`config.mk`:
```
export PLATFORM = asap7
export DESIGN_NAME = load_store_unit
export DESIGN_NICKNAME = d
export VERILOG_FILES = /design/src/rtl/load_store_unit.sv
export SDC_FILE = /design/constraint.sdc
export NUM_CORES = 1
export LEC_CHECK = 0
export ABC_AREA = 1
export BUFFER_PORTS_ARGS = -buffer_cell BUFx2_ASAP7_75t_R
export CAP_MARGIN = 20
export CORE_MARGIN = 1
export CORE_UTILIZATION = 60
export CORNER = WC
export DETAILED_ROUTE_END_ITERATION = 7
export HOLD_SLACK_MARGIN = 6.0
export PLACE_DENSITY_LB_ADDON = 0.1
export SYNTH_ARGS = -nofsm -noshare
export SYNTH_HDL_FRONTEND = slang
export SYNTH_SLANG_ARGS = --single-unit
```
`constraint.sdc`:
```
# times in ps, capacitances in fF
create_clock -name clk -period 1560 [get_ports clk]
set_input_delay 312 -clock clk [delete_from_list [all_inputs] [get_ports clk]]
set_output_delay 312 -clock clk [all_outputs]
set_load 5 [all_outputs]
```
`src/rtl/load_store_unit.sv`:
```
// Single-outstanding load/store unit: forms base+offset, range-checks it against
// MEM_DEPTH, performs at most one memory access and returns a tagged response.
module load_store_unit #(
  parameter int ADDR_W    = 16,
  parameter int DATA_W    = 16,
  parameter int MEM_DEPTH = 1024,
  parameter int CNT_W     = 16
) (
  input  logic              clk,
  input  logic              rst_n,
  input  logic              req_valid,
  output logic              req_ready,
  input  logic              req_write,
  input  logic [ADDR_W-1:0] req_base,
  input  logic [ADDR_W-1:0] req_offset,
  input  logic [DATA_W-1:0] req_wdata,
  input  logic [2:0]        req_rd,
  output logic              resp_valid,
  input  logic              resp_ready,
  output logic [DATA_W-1:0] resp_rdata,
  output logic [2:0]        resp_rd,
  output logic              resp_err,
  output logic [ADDR_W-1:0] mem_addr,
  output logic [DATA_W-1:0] mem_wdata,
  output logic              mem_read,
  output logic              mem_write,
  input  logic [DATA_W-1:0] mem_rdata,
  output logic [CNT_W-1:0]  cnt_loads,
  output logic [CNT_W-1:0]  cnt_stores,
  output logic [CNT_W-1:0]  cnt_errs,
  output logic [1:0]        dbgState
);

  // Handshakes: a transfer happens on a posedge where valid && ready are both high;
  // the sender keeps valid and its payload stable until that posedge.

  typedef enum logic [1:0] {
    IDLE    = 2'd0,
    ISSUE   = 2'd1,
    CAPTURE = 2'd2,
    RESP    = 2'd3
  } lsuState_e;

  localparam logic [ADDR_W:0] DEPTH_LIM = (ADDR_W+1)'(MEM_DEPTH);

  lsuState_e         state;
  lsuState_e         stateNext;
  logic [ADDR_W-1:0] effAddr;
  logic [ADDR_W-1:0] eaQ;
  logic              addrErr;
  logic              reqFire;
  logic              wrQ;
  logic              errQ;
  logic [DATA_W-1:0] wdataQ;
  logic [DATA_W-1:0] rdataQ;
  logic [2:0]        rdQ;
  logic [CNT_W-1:0]  loadCnt;
  logic [CNT_W-1:0]  storeCnt;
  logic [CNT_W-1:0]  errCnt;

  function automatic logic [CNT_W-1:0] satInc(input logic [CNT_W-1:0] v);
    return (v == '1) ? v : v + CNT_W'(1);
  endfunction

  // Same-width add drops the carry, so the address wraps modulo 2^ADDR_W.
  assign effAddr = req_base + req_offset;
  assign addrErr = ({1'b0, effAddr} >= DEPTH_LIM);
  assign reqFire = req_valid && req_ready;

  always_ff @(posedge clk or negedge rst_n) begin
    if (!rst_n) state <= IDLE;
    else        state <= stateNext;
  end

  always_comb begin
    stateNext = state;
    case (state)
      IDLE:    if (req_valid) stateNext = addrErr ? RESP : ISSUE;
      ISSUE:   stateNext = CAPTURE;
      CAPTURE: stateNext = RESP;
      RESP:    if (resp_ready) stateNext = IDLE;
      default: stateNext = IDLE;
    endcase
  end

  // Memory strobes are decoded from state so a reset removes them without waiting for a clock.
  always_comb begin
    req_ready  = (state == IDLE);
    resp_valid = (state == RESP);
    mem_read   = 1'b0;
    mem_write  = 1'b0;
    mem_addr   = '0;
    mem_wdata  = '0;
    if (state == ISSUE) begin
      mem_read  = !wrQ;
      mem_write = wrQ;
      mem_addr  = eaQ;
      mem_wdata = wdataQ;
    end
  end

  always_ff @(posedge clk or negedge rst_n) begin
    if (!rst_n) begin
      wrQ    <= 1'b0;
      errQ   <= 1'b0;
      wdataQ <= '0;
      rdataQ <= '0;
      rdQ    <= '0;
      eaQ    <= '0;
    end else begin
      if (reqFire) begin
        wrQ    <= req_write;
        wdataQ <= req_wdata;
        rdQ    <= req_rd;
        eaQ    <= effAddr;
        errQ   <= addrErr;
        rdataQ <= '0;
      end
      if (state == CAPTURE) rdataQ <= wrQ ? '0 : mem_rdata;
    end
  end

  always_ff @(posedge clk or negedge rst_n) begin
    if (!rst_n) begin
      loadCnt  <= '0;
      storeCnt <= '0;
      errCnt   <= '0;
    end else begin
      if (state == ISSUE) begin
        if (wrQ) storeCnt <= satInc(storeCnt);
        else     loadCnt  <= satInc(loadCnt);
      end
      if (reqFire && addrErr) errCnt <= satInc(errCnt);
    end
  end

  assign resp_rdata = rdataQ;
  assign resp_rd    = rdQ;
  assign resp_err   = errQ;
  assign cnt_loads  = loadCnt;
  assign cnt_stores = storeCnt;
  assign cnt_errs   = errCnt;
  assign dbgState   = state;

endmodule
```
* Word level (Yosys, flattened, before mapping)
Cells that the tools add are included.
Word-level totals: memories kept 0, bits in latches 0, output and inout port bits 106, bits in registers 103, bits in writable memories 0, input port bits 72, bits in read-only memories 0, word-level logic and storage cells 47
Cells by class: divide/modulo/power cells 0, multiplexer cells 11, add/subtract/negate cells 4, reductions and logical operators 9, $mul 0, bitwise logic cells 4, shift operators 0, equal/unequal tests 8, magnitude comparators 1
Operators by type and width (count):
- two-way mux 16 bit | 5
- adder 16 x 1 -> 16 bit, second input constant | 3
- equality test 16 bit, second input constant | 3
- adder 16 bit | 1
- greater-or-equal comparator 16 x 11 -> 1 bit, second input constant | 1
- case mux 2 bit (4 select lines) | 1
- two-way mux 2 bit | 3
- AND reduction 3 bit | 2
- equality test 2 bit, second input constant | 2
- NOT 1 bit | 4
- AND reduction 2 bit | 2
- equality test 2 x 1 -> 1 bit, second input constant | 1
- logical AND 1 bit | 2
- logical NOT 2 bit | 1
- two-way mux 1 bit | 2
- != test 2 x 1 -> 1 bit, second input constant | 1
- != test 2 bit, second input constant | 1
- nonzero test 2 bit | 1
- logical NOT 1 bit | 1

* Depth between registers and ports, before layout
Gate-level depths: netlist (run 1).
word-level depth 5, gate-level depth with buffers 14, mapped depth without buffers 13

* Worst setup path after synthesis (run 1)
OpenSTA, ideal clock, no wires.
path kind in2reg, start input req_base[0], end register errCnt[8] (netlist: cnt_errs[8]), path slack 752.3 ps, library setup time 36.4 ps, stages on the path 14, buffers on the path 1, required time 1523.6 ps, arrival time 771.3 ps, cell sequence NAND2x1 -> INVx1 -> FAx1 -> INVx1 -> NAND2x1 -> OAI21x1 -> NAND3x1 -> NAND2x1 -> XOR2x2 -> NOR3x1 -> AOI21x1 -> BUFx6f -> AOI21x1 -> NOR2x2
Between the ends: longest elaborated chain between the ends 4
RTL lines:
- start: declaration | line 14 | input logic [ADDR_W-1:0] req_base,
- adder 16 bit | line 66 | assign effAddr = req_base + req_offset;
- greater-or-equal comparator 16 x 11 -> 1 bit | line 67 | assign addrErr = ({1'b0, effAddr} >= DEPTH_LIM);
- logical AND 1 bit | line 133 | if (reqFire && addrErr) errCnt <= satInc(errCnt);
- AND reduction 2 bit (no source line)
- end signal: assignment | line 133
- end: declaration | line 59 | logic [CNT_W-1:0] errCnt;
No other way between the ends. A chain may end at the register's enable or synchronous reset.

* Worst setup path after layout (run 1)
start register state[1] (netlist: dbgState[1]), end output mem_wdata[13]
Between the ends: longest elaborated chain between the ends 2
RTL lines:
- start: declaration | line 46 | lsuState_e state;
- start signal: assignment | line 72 | else state <= stateNext;
- equality test 2 x 1 -> 1 bit | line 94 | if (state == ISSUE) begin
- two-way mux 16 bit | line 94
- end: declaration | line 24 | output logic [DATA_W-1:0] mem_wdata,
No other way between the ends.

==> results of run 1 <==
==> cells in the final DEF, fill, tap and decap left out, types with 3 or more instances in the layout <==
master and n:
NAND3x1 13, DFFASRHQNx1 103, AO21x1 55, OR3x1 4
XOR2x2 44, NAND2x2 6, BUFx4 10, TIEHIx1 103
INVx1 103, AND3x1 34, AO32x1 16, AND2x2 21
NAND2x1 63, AOI22x1 3, NOR2x1 117, OAI21x1 43
BUFx2 178, OA21x2 13, NOR3x1 3, XNOR2x2 13
INVx2 12, AOI21x1 26, NOR2x2 7
==> cells by family (layout without fill, tap and decap cells) <==
kind of cell / after synthesis / after routing / share of synthesized area
buffers and inverters: 153 / 311 / 0.0815
adders and majority gates: 2 / 2 / 0.00337
xor gates and xnor gates: 57 / 57 / 0.0919
AOI/OAI and AO/OA: 158 / 158 / 0.168
DFF: 103 / 103 / 0.393
and+or+nand+nor: 273 / 273 / 0.262
other: 1 / 103 / 0.000440
==> final cells by class <==
cell class              instances  area, sq um
multi-input cells             490         52.3
fillers                       934         43.5
flip-flops and latches        103         39.0
repair buffers                180         13.2
inverters                     115         5.21
tie cells                     103         4.51
well taps                      94         2.74
clock buffers                  14         1.75
clock inverters                 2        0.233
==> flip-flops by register name, summed over array words and instances, names as in the netlist <==
signal,cells
cnt_stores,16
cnt_loads,16
dbgState,2
resp_err,1
wdataQ,16
resp_rd,3
wrQ,1
resp_rdata,16
eaQ,16
cnt_errs,16
==> power by group <==
group / switching [mW] / internal [mW]
combinational: 0.0766 / 0.0505
sequential: 0.0161 / 0.0773
clock: 0.0202 / 0.0170
total: 0.113 / 0.145
==> per-stage QoR <==
step / instances / hold slack [ps]
floorplan: 849 / 80.8
CTS: 1101 / 85.2
global placement: 1085 / 84.1
global route: 1101 / 88.6
finish: 1101 / 84.4
detailed placement: 1085 / 85.9
==> worst max-delay path, stage by stage, from the launching register on <==
cell and delay, ps:
DFFASRHQNx1 186, INVx1 51, NOR2x1 25, INVx1 17
BUFx2 84, NOR2x1 40, BUFx2 51
==> final timing paths <==
path	slack, ps	cells past startpoint	end	startpoint
max	689	6	mem_wdata[13]	dbgState[1]
min	84	1	cnt_loads[7]	cnt_loads[7]
max reg2reg	888	11	cnt_errs[11]	cnt_errs[0]
min reg2reg	84	1	cnt_loads[7]	cnt_loads[7]
max in group asynchronous	1118	2	wdataQ[9]	rst_n
min in group asynchronous	242	1	cnt_loads[10]	rst_n
==> routing by layer <==
| metal | routed length [um] | part of all wire | vias to the layer above |
|---|---|---|---|
| M7 | 0 | 0 | - |
| M6 | 0 | 0 | 0 |
| M5 | 95 | 0.050 | 0 |
| M4 | 175 | 0.093 | 110 |
| M3 | 929 | 0.49 | 432 |
| M2 | 681 | 0.36 | 3685 |
| M1 | - | - | 2751 |
==> flow_metrics.env, run 1 <==
export IMPL_grt_pass1_vias=6537
export IMPL_dieWidth_um=14.9
export IMPL_synth_area_per_cell_sq_um=0.133
export IMPL_dp_worst_setup_slack_ps=611
export IMPL_required_ps=1248
export IMPL_worstMarginPinSlew_ps=260
export IMPL_setup_viol=0
export IMPL_leakage_nw=1200
export IMPL_clk_path_buf_depth=2
export IMPL_htreeDepth=3
export IMPL_routed_wirelength_mm=1.88
export IMPL_grt_use_m2=0.238
export IMPL_ys_types=33
export IMPL_clk_pin_slew_ps=44
export IMPL_start_kind="flip-flop"
export IMPL_skew_ps=7.85
export IMPL_yosysMostFrequentCell="NOR2x1"
export IMPL_fmax_ghz=1.15
export IMPL_via_per_inst=6.34
export IMPL_layout_nets=1075
export IMPL_fin_area_sq_um=119
export IMPL_synth_top_area_share=0.393
export IMPL_clkSinkCount=103
export IMPL_ctsResizeCount=0
export IMPL_clk_latency_ps=99
export IMPL_max_slew_margin=0.188
export IMPL_cts_setup_buffers=0
export IMPL_hold_buffers=0
export IMPL_finalHoldViolCount=0
export IMPL_ys_ff_latch=103
export IMPL_crit_type="flip-flop to output port"
export IMPL_grt_busiest_layer="M2"
export IMPL_antenna_cells=0
export IMPL_synth_main_ff_cell="DFFASRHQNx1"
export IMPL_initial_core_util=0.612
export IMPL_netlist_instances=747
export IMPL_hold_path_class="flip-flop to flip-flop"
export IMPL_min_period_ps=871
export IMPL_drtPass1Iterations=4
export IMPL_synth_warnings=1
export IMPL_drive_above_1_share=0.315
export IMPL_syn_to_final_growth_pct=19.6
export IMPL_final_setup_tns_ps=0
export IMPL_m4_usage=0.0231
export IMPL_cts_tree="done"
export IMPL_async_flop_share=1.00
export IMPL_drtAntennaViolNets=0
export IMPL_worstPathArrival_ps=559
export IMPL_synth_top_area_cell="DFFASRHQNx1"
export IMPL_use_m3=0.212
export IMPL_outcome="finished clean"
export IMPL_rsz0062_at_grt="no"
export IMPL_fin_util=0.732
export IMPL_cp_max_fo=22
export IMPL_placed_cell_area_sq_um=117
export IMPL_worstSetupEndpointType="output port"
export IMPL_grt_total_usage=0.105
export IMPL_port_buffers=177
export IMPL_drt_iter0_markers=180
export IMPL_postLayoutSetupSlackWorst_ps=689
export IMPL_totalPowerFinal_mw=0.259
export IMPL_grt_overflow_total=0
export IMPL_fin_crit_sh=0.558
export IMPL_grt_max_degree=72
export IMPL_num_vias=6978
export IMPL_powerDensity_nw_per_um2=2180
export IMPL_dp_hpwl_mm=1.52
export IMPL_ioPinCount=178
export IMPL_wire_per_inst_um=1.71
export IMPL_slew_violations=0
export IMPL_maxCapViolCount=0
export IMPL_ys_top_cells_by_count="NOR2x1, DFFASRHQNx1, INVx1"
export IMPL_root_buffer="BUFx4"
export IMPL_numCtsBuffers=9
export IMPL_ir_drop_v=0.000768
export IMPL_die_y_um=14.9
export IMPL_remaining_drc_errors=0
export IMPL_place_congestion=0.574
export IMPL_die_area_sq_um=221
export IMPL_synthTopCellsByArea="DFFASRHQNx1, NOR2x1, XOR2x2"
export IMPL_grt_pass1_wl_mm=3.06
export IMPL_core_sq_um=162
export IMPL_rows=47
export IMPL_mappedNetlistArea_sq_um=99.5
export IMPL_synth_seq_area_share=0.393
(Power assumes the default switching activity.)
==> run 2, diff against run 1 <==
--- a/config.mk
+++ b/config.mk
@@ -9,7 +9,7 @@
 export BUFFER_PORTS_ARGS = -buffer_cell BUFx2_ASAP7_75t_R
 export CAP_MARGIN = 20
 export CORE_MARGIN = 1
-export CORE_UTILIZATION = 60
+export CORE_UTILIZATION = 56
 export CORNER = WC
 export DETAILED_ROUTE_END_ITERATION = 7
 export HOLD_SLACK_MARGIN = 6.0
==> constraint.sdc (replaced) <==
# times in ps, capacitances in fF
create_clock -name clk -period 910 [get_ports clk]
set_input_delay 182 -clock clk [delete_from_list [all_inputs] [get_ports clk]]
set_output_delay 182 -clock clk [all_outputs]
set_load 5 [all_outputs]
==> run 2 against run 1 <==
- first-iteration DRC count shrank 40%
- utilization shrank 5.4 points
- count of clock-buffer cells in the layout shrank 1
- sequential cell count is the same
- final cell count grew 0.54%
- critical path depth is the same
- sequential power grew 71%
- power grew 70%
- non-clock buffer count grew 2
- sequential share of layout area shrank 0.060 points
- via count shrank 1.0%
- combinational power grew 70%
- largest cell class unchanged
==> flow_metrics.env, run 2 (synthesis results as in run 1) <==
export IMPL_min_period_ps=748
export IMPL_drtAntennaViolNets=0
export IMPL_port_buffers=177
export IMPL_worstSetupEndpointType="output port"
export IMPL_rsz0062_at_grt="no"
export IMPL_dieWidth_um=15.3
export IMPL_seqPwrFrac=0.364
export IMPL_grt_max_degree=65
export IMPL_hold_path_class="flip-flop to flip-flop"
export IMPL_via_per_inst=6.24
export IMPL_powerDensity_nw_per_um2=3700
export IMPL_ir_drop_v=0.00118
export IMPL_cp_max_fo=22
export IMPL_drtPass1Iterations=3
export IMPL_routed_wirelength_mm=1.87
export IMPL_outcome="finished clean"
export IMPL_fmax_ghz=1.34
export IMPL_clk_latency_ps=99
export IMPL_clkSinkCount=103
export IMPL_cts_tree="done"
export IMPL_ctsResizeCount=0
export IMPL_htreeDepth=3
export IMPL_grt_pass1_vias=6352
export IMPL_p_sw_frac=0.437
export IMPL_leakage_nw=1210
export IMPL_die_y_um=15.3
export IMPL_final_setup_tns_ps=0
export IMPL_skew_ps=8.68
export IMPL_rows=49
export IMPL_grt_overflow_total=0
export IMPL_cts_setup_buffers=0
export IMPL_numCtsBuffers=9
export IMPL_worstMarginPinSlew_ps=253
export IMPL_internal_power_mw=0.247
export IMPL_ioPinCount=178
export IMPL_start_kind="flip-flop"
export IMPL_hold_buffers=0
export IMPL_hold_worst_slack_ps=82.9
export IMPL_clk_path_buf_depth=2
export IMPL_mostFrequentLayoutCells="BUFx2, NOR2x1, INVx1, DFFASRHQNx1, TIEHIx1"
export IMPL_worstPathArrival_ps=566
export IMPL_antenna_cells=0
export IMPL_dp_hpwl_mm=1.51
export IMPL_slew_violations=0
export IMPL_root_buffer="BUFx4"
export IMPL_switching_power_mw=0.193
export IMPL_num_vias=6905
export IMPL_remaining_drc_errors=0
export IMPL_required_ps=728
export IMPL_max_slew_margin=0.210
export IMPL_fin_crit_sh=0.822
export IMPL_totalPowerFinal_mw=0.441
export IMPL_syn_to_final_growth_pct=19.8
export IMPL_die_area_sq_um=235
export IMPL_layout_nets=1077
export IMPL_finalHoldViolCount=0
export IMPL_grt_total_usage=0.0997
export IMPL_mostFrequentLayoutCell="BUFx2"
export IMPL_place_congestion=0.561
export IMPL_clkPwrFrac=0.141
export IMPL_drive_above_1_share=0.316
export IMPL_setup_viol=0
export IMPL_wire_per_inst_um=1.69
export IMPL_clk_pin_slew_ps=44
export IMPL_crit_type="flip-flop to output port"
export IMPL_drt_iter0_markers=108
export IMPL_grt_pass1_wl_mm=3.01
export IMPL_initial_core_util=0.566
export IMPL_maxCapViolCount=0
export IMPL_combPwrFrac=0.495
export IMPL_core_sq_um=176
==> run 2: final cells by class <==
cell class                 instances  area, sq um
clock inverter                     3        0.277
fill                            1038         56.6
timing repair buffer             182         13.4
clock buffer                      13         1.65
inverter                         115         5.21
tap                               98         2.86
tie                              103         4.51
multi-input combinational        490         52.3
sequential                       103         39.0
==> run 2: worst paths after layout <==
check | startpoint | to | slack, ps | cells after the start
max | dbgState[1] | mem_wdata[13] | 162 | 6
min | cnt_loads[7] | cnt_loads[7] | 83 | 1
max reg2reg | cnt_errs[0] | cnt_errs[2] | 241 | 11
min reg2reg | cnt_loads[7] | cnt_loads[7] | 83 | 1
max in group asynchronous | rst_n | wdataQ[5] | 579 | 2
min in group asynchronous | rst_n | cnt_loads[10] | 117 | 1
==> run 2: per-stage QoR <==
step,instances,setup WS (ps),instance area (sq um),util
3_5_place_dp,1091,152,117,0.667
2_1_floorplan,849,232,104,-
5_1_grt,1107,131,119,0.678
4_1_cts,1107,157,119,0.678
3_3_place_gp,1091,166,117,0.667
6_report,1107,162,119,0.678
==> run 2: power groups by stage <==
stage               Clock [mW]  Sequential, mW  Combinational (mW)
floorplan                    0           0.156               0.188
global placement             0           0.162               0.218
detailed placement           0           0.163               0.219
CTS                     0.0634           0.160               0.219
global route            0.0663           0.163               0.229
finish                  0.0623           0.160               0.218
==> run 2: metal layers <==
metal / routed length, um / global-route usage / up-vias
M6: 0 / 0 / 0
M3: 883 / 0.190 / 382
M1: - / - / 2755
M5: 110 / 0.0407 / 0
M2: 671 / 0.234 / 3658
M7: 0 / 0 / -
M4: 202 / 0.0272 / 110
==> run 2: worst max-delay path, stage by stage, from the launching register on <==
cell	delay (ps)
DFFASRHQNx1	187
INVx1	52
NOR2x1	25
INVx1	24
BUFx2	85
NOR2x1	38
BUFx2	50
==> run 3, diff against run 2 <==
--- a/config.mk
+++ b/config.mk
@@ -9,7 +9,7 @@
 export BUFFER_PORTS_ARGS = -buffer_cell BUFx2_ASAP7_75t_R
 export CAP_MARGIN = 20
 export CORE_MARGIN = 1
-export CORE_UTILIZATION = 56
+export CORE_UTILIZATION = 50
 export CORNER = WC
 export DETAILED_ROUTE_END_ITERATION = 7
 export HOLD_SLACK_MARGIN = 6.0
==> constraint.sdc (replaced) <==
# times in ps, capacitances in fF
create_clock -name clk -period 650 [get_ports clk]
set_input_delay 130 -clock clk [delete_from_list [all_inputs] [get_ports clk]]
set_output_delay 130 -clock clk [all_outputs]
set_load 5 [all_outputs]
==> run 3 against run 2 <==
- combinational power is 46% higher
- power is 40% higher
- setup slack worse by 120 ps
- final area is 1.1% higher
- non-clock buffer count is 14 higher
- count of clock-buffer cells in the layout is 1 lower
- die area is 10% higher
- register-to-register slack worse by 170 ps
- largest cell class unchanged
==> flow_metrics.env, run 3 (synthesis results as in run 1) <==
export IMPL_outcome="finished clean"
export IMPL_grt_max_degree=60
export IMPL_initial_core_util=0.514
export IMPL_fmax_ghz=1.66
export IMPL_routed_wirelength_mm=1.95
export IMPL_via_per_inst=6.27
export IMPL_root_buffer="BUFx4"
export IMPL_die_y_um=16.1
export IMPL_mostFrequentLayoutCell="BUFx2"
export IMPL_dp_worst_setup_slack_ps=4.21
export IMPL_numCtsBuffers=9
export IMPL_drtAntennaViolNets=0
export IMPL_wire_per_inst_um=1.74
export IMPL_mostFrequentLayoutCells="BUFx2, NOR2x1, INVx1, DFFASRHQNx1, TIEHIx1"
export IMPL_worstPathArrival_ps=474
export IMPL_cts_setup_buffers=0
export IMPL_grt_overflow_total=0
export IMPL_required_ps=520
export IMPL_totalPowerFinal_mw=0.619
export IMPL_combPwrFrac=0.514
export IMPL_core_sq_um=193
export IMPL_p_sw_frac=0.441
export IMPL_worstHoldStart="resp_ready"
export IMPL_clk_path_buf_depth=2
export IMPL_dp_hpwl_mm=1.60
export IMPL_slew_violations=0
export IMPL_cp_max_fo=17
export IMPL_ir_drop_v=0.00173
export IMPL_layout_nets=1091
export IMPL_place_inst=1109
export IMPL_crit_family="buffers and inverters"
export IMPL_clkSinkCount=103
export IMPL_remaining_drc_errors=0
export IMPL_worstMarginPinSlew_ps=243
export IMPL_leakage_nw=1220
export IMPL_powerDensity_nw_per_um2=5140
export IMPL_crit_type="flip-flop to output port"
export IMPL_worstSetupEndpointType="output port"
export IMPL_min_period_ps=604
export IMPL_instances_no_fill=1124
export IMPL_drive_above_1_share=0.325
export IMPL_die_area_sq_um=259
export IMPL_internal_power_mw=0.345
export IMPL_clkPwrFrac=0.135
export IMPL_grt_total_usage=0.0938
export IMPL_rr_startpoint="cnt_errs[1]"
export IMPL_crit_buf_inv=4
export IMPL_syn_to_final_growth_pct=21.1
export IMPL_clk_pin_slew_ps=47
export IMPL_place_congestion=0.559
export IMPL_critical_path_slowest_cell="DFFASRHQNx1"
export IMPL_fin_crit_sh=0.929
export IMPL_skew_ps=8.54
export IMPL_grt_pass1_vias=6626
export IMPL_switching_power_mw=0.273
export IMPL_setup_viol=0
export IMPL_port_buffers=177
export IMPL_seqPwrFrac=0.351
export IMPL_drtPass1Iterations=4
export IMPL_ioPinCount=178
export IMPL_hold_path_class="input port to flip-flop"
export IMPL_postLayoutSetupSlackWorst_ps=46.3
export IMPL_rsz0062_at_grt="no"
export IMPL_hold_buffers=0
export IMPL_clk_latency_ps=98
export IMPL_final_setup_tns_ps=0
export IMPL_startpoint="dbgState[1]"
export IMPL_maxCapViolCount=0
export IMPL_finalHoldViolCount=0
export IMPL_cts_tree="done"
export IMPL_antenna_cells=0
export IMPL_drt_iter0_markers=138
export IMPL_rows=51
export IMPL_path_cells="INVx1 > NOR2x1 > INVx1 > BUFx2 > NOR2x1 > BUFx2"
export IMPL_max_stage_delay_ps=128
export IMPL_htreeDepth=3
export IMPL_ctsResizeCount=0
export IMPL_max_slew_margin=0.239
export IMPL_num_vias=7045
export IMPL_start_kind="flip-flop"
export IMPL_grt_pass1_wl_mm=3.21
export IMPL_dieWidth_um=16.1
==> run 3: changes by cell type in the layout (fill, tap and decap cells not counted), sizes merged <==
| cell | previous run | this run |
|---|---|---|
| CKINVDC | 0 | 1 |
| BUF | 195 | 208 |
| INV | 118 | 117 |
==> run 3: final cells by class <==
cell class | instances | area [sq um]
Fill cell | 1119 | 72.9
Tap cell | 102 | 2.97
Timing Repair Buffer | 196 | 14.5
Inverter | 115 | 5.21
Sequential cell | 103 | 39.0
Tie cell | 103 | 4.51
Clock buffer | 12 | 1.44
Clock inverter | 3 | 0.510
Multi-Input combinational cell | 490 | 52.3
==> run 3: worst paths after layout <==
check                                      to  slack [ps]  depth (start not counted)
worst max-delay path             mem_wdata[4]          46                          6
worst min-delay path              dbgState[1]          37                          2
worst max register to register   cnt_errs[14]          67                         10
worst min register to register   cnt_loads[7]          82                          1
max in group asynchronous        cnt_errs[14]         408                          2
min in group asynchronous       cnt_loads[11]          53                          1
==> run 3: through the flow <==
step / hold slack [ps] / area (sq um) / util
final: 37.5 / 120 / 0.623
after global routing: 31.9 / 120 / 0.623
after CTS: 34.9 / 120 / 0.623
after detailed placement: 84.0 / 118 / 0.613
after global placement: 83.6 / 118 / 0.613
after floorplan: 80.8 / 104 / -
==> run 3: routing by layer <==
metal	global-route usage	up-vias	wire length, um
M1	-	2782	-
M2	0.227	3803	772
M3	0.178	355	918
M4	0.0244	105	172
M5	0.0325	0	90
M6	0	0	0
M7	0	-	0
==> run 3: power by group through the flow <==
stage               sequential (mW)  combinational (mW)  clock (mW)
finish                        0.217               0.318      0.0837
global route                  0.220               0.334      0.0891
CTS                           0.217               0.320      0.0848
detailed placement            0.221               0.320           0
global placement              0.220               0.318           0
floorplan                     0.218               0.263           0
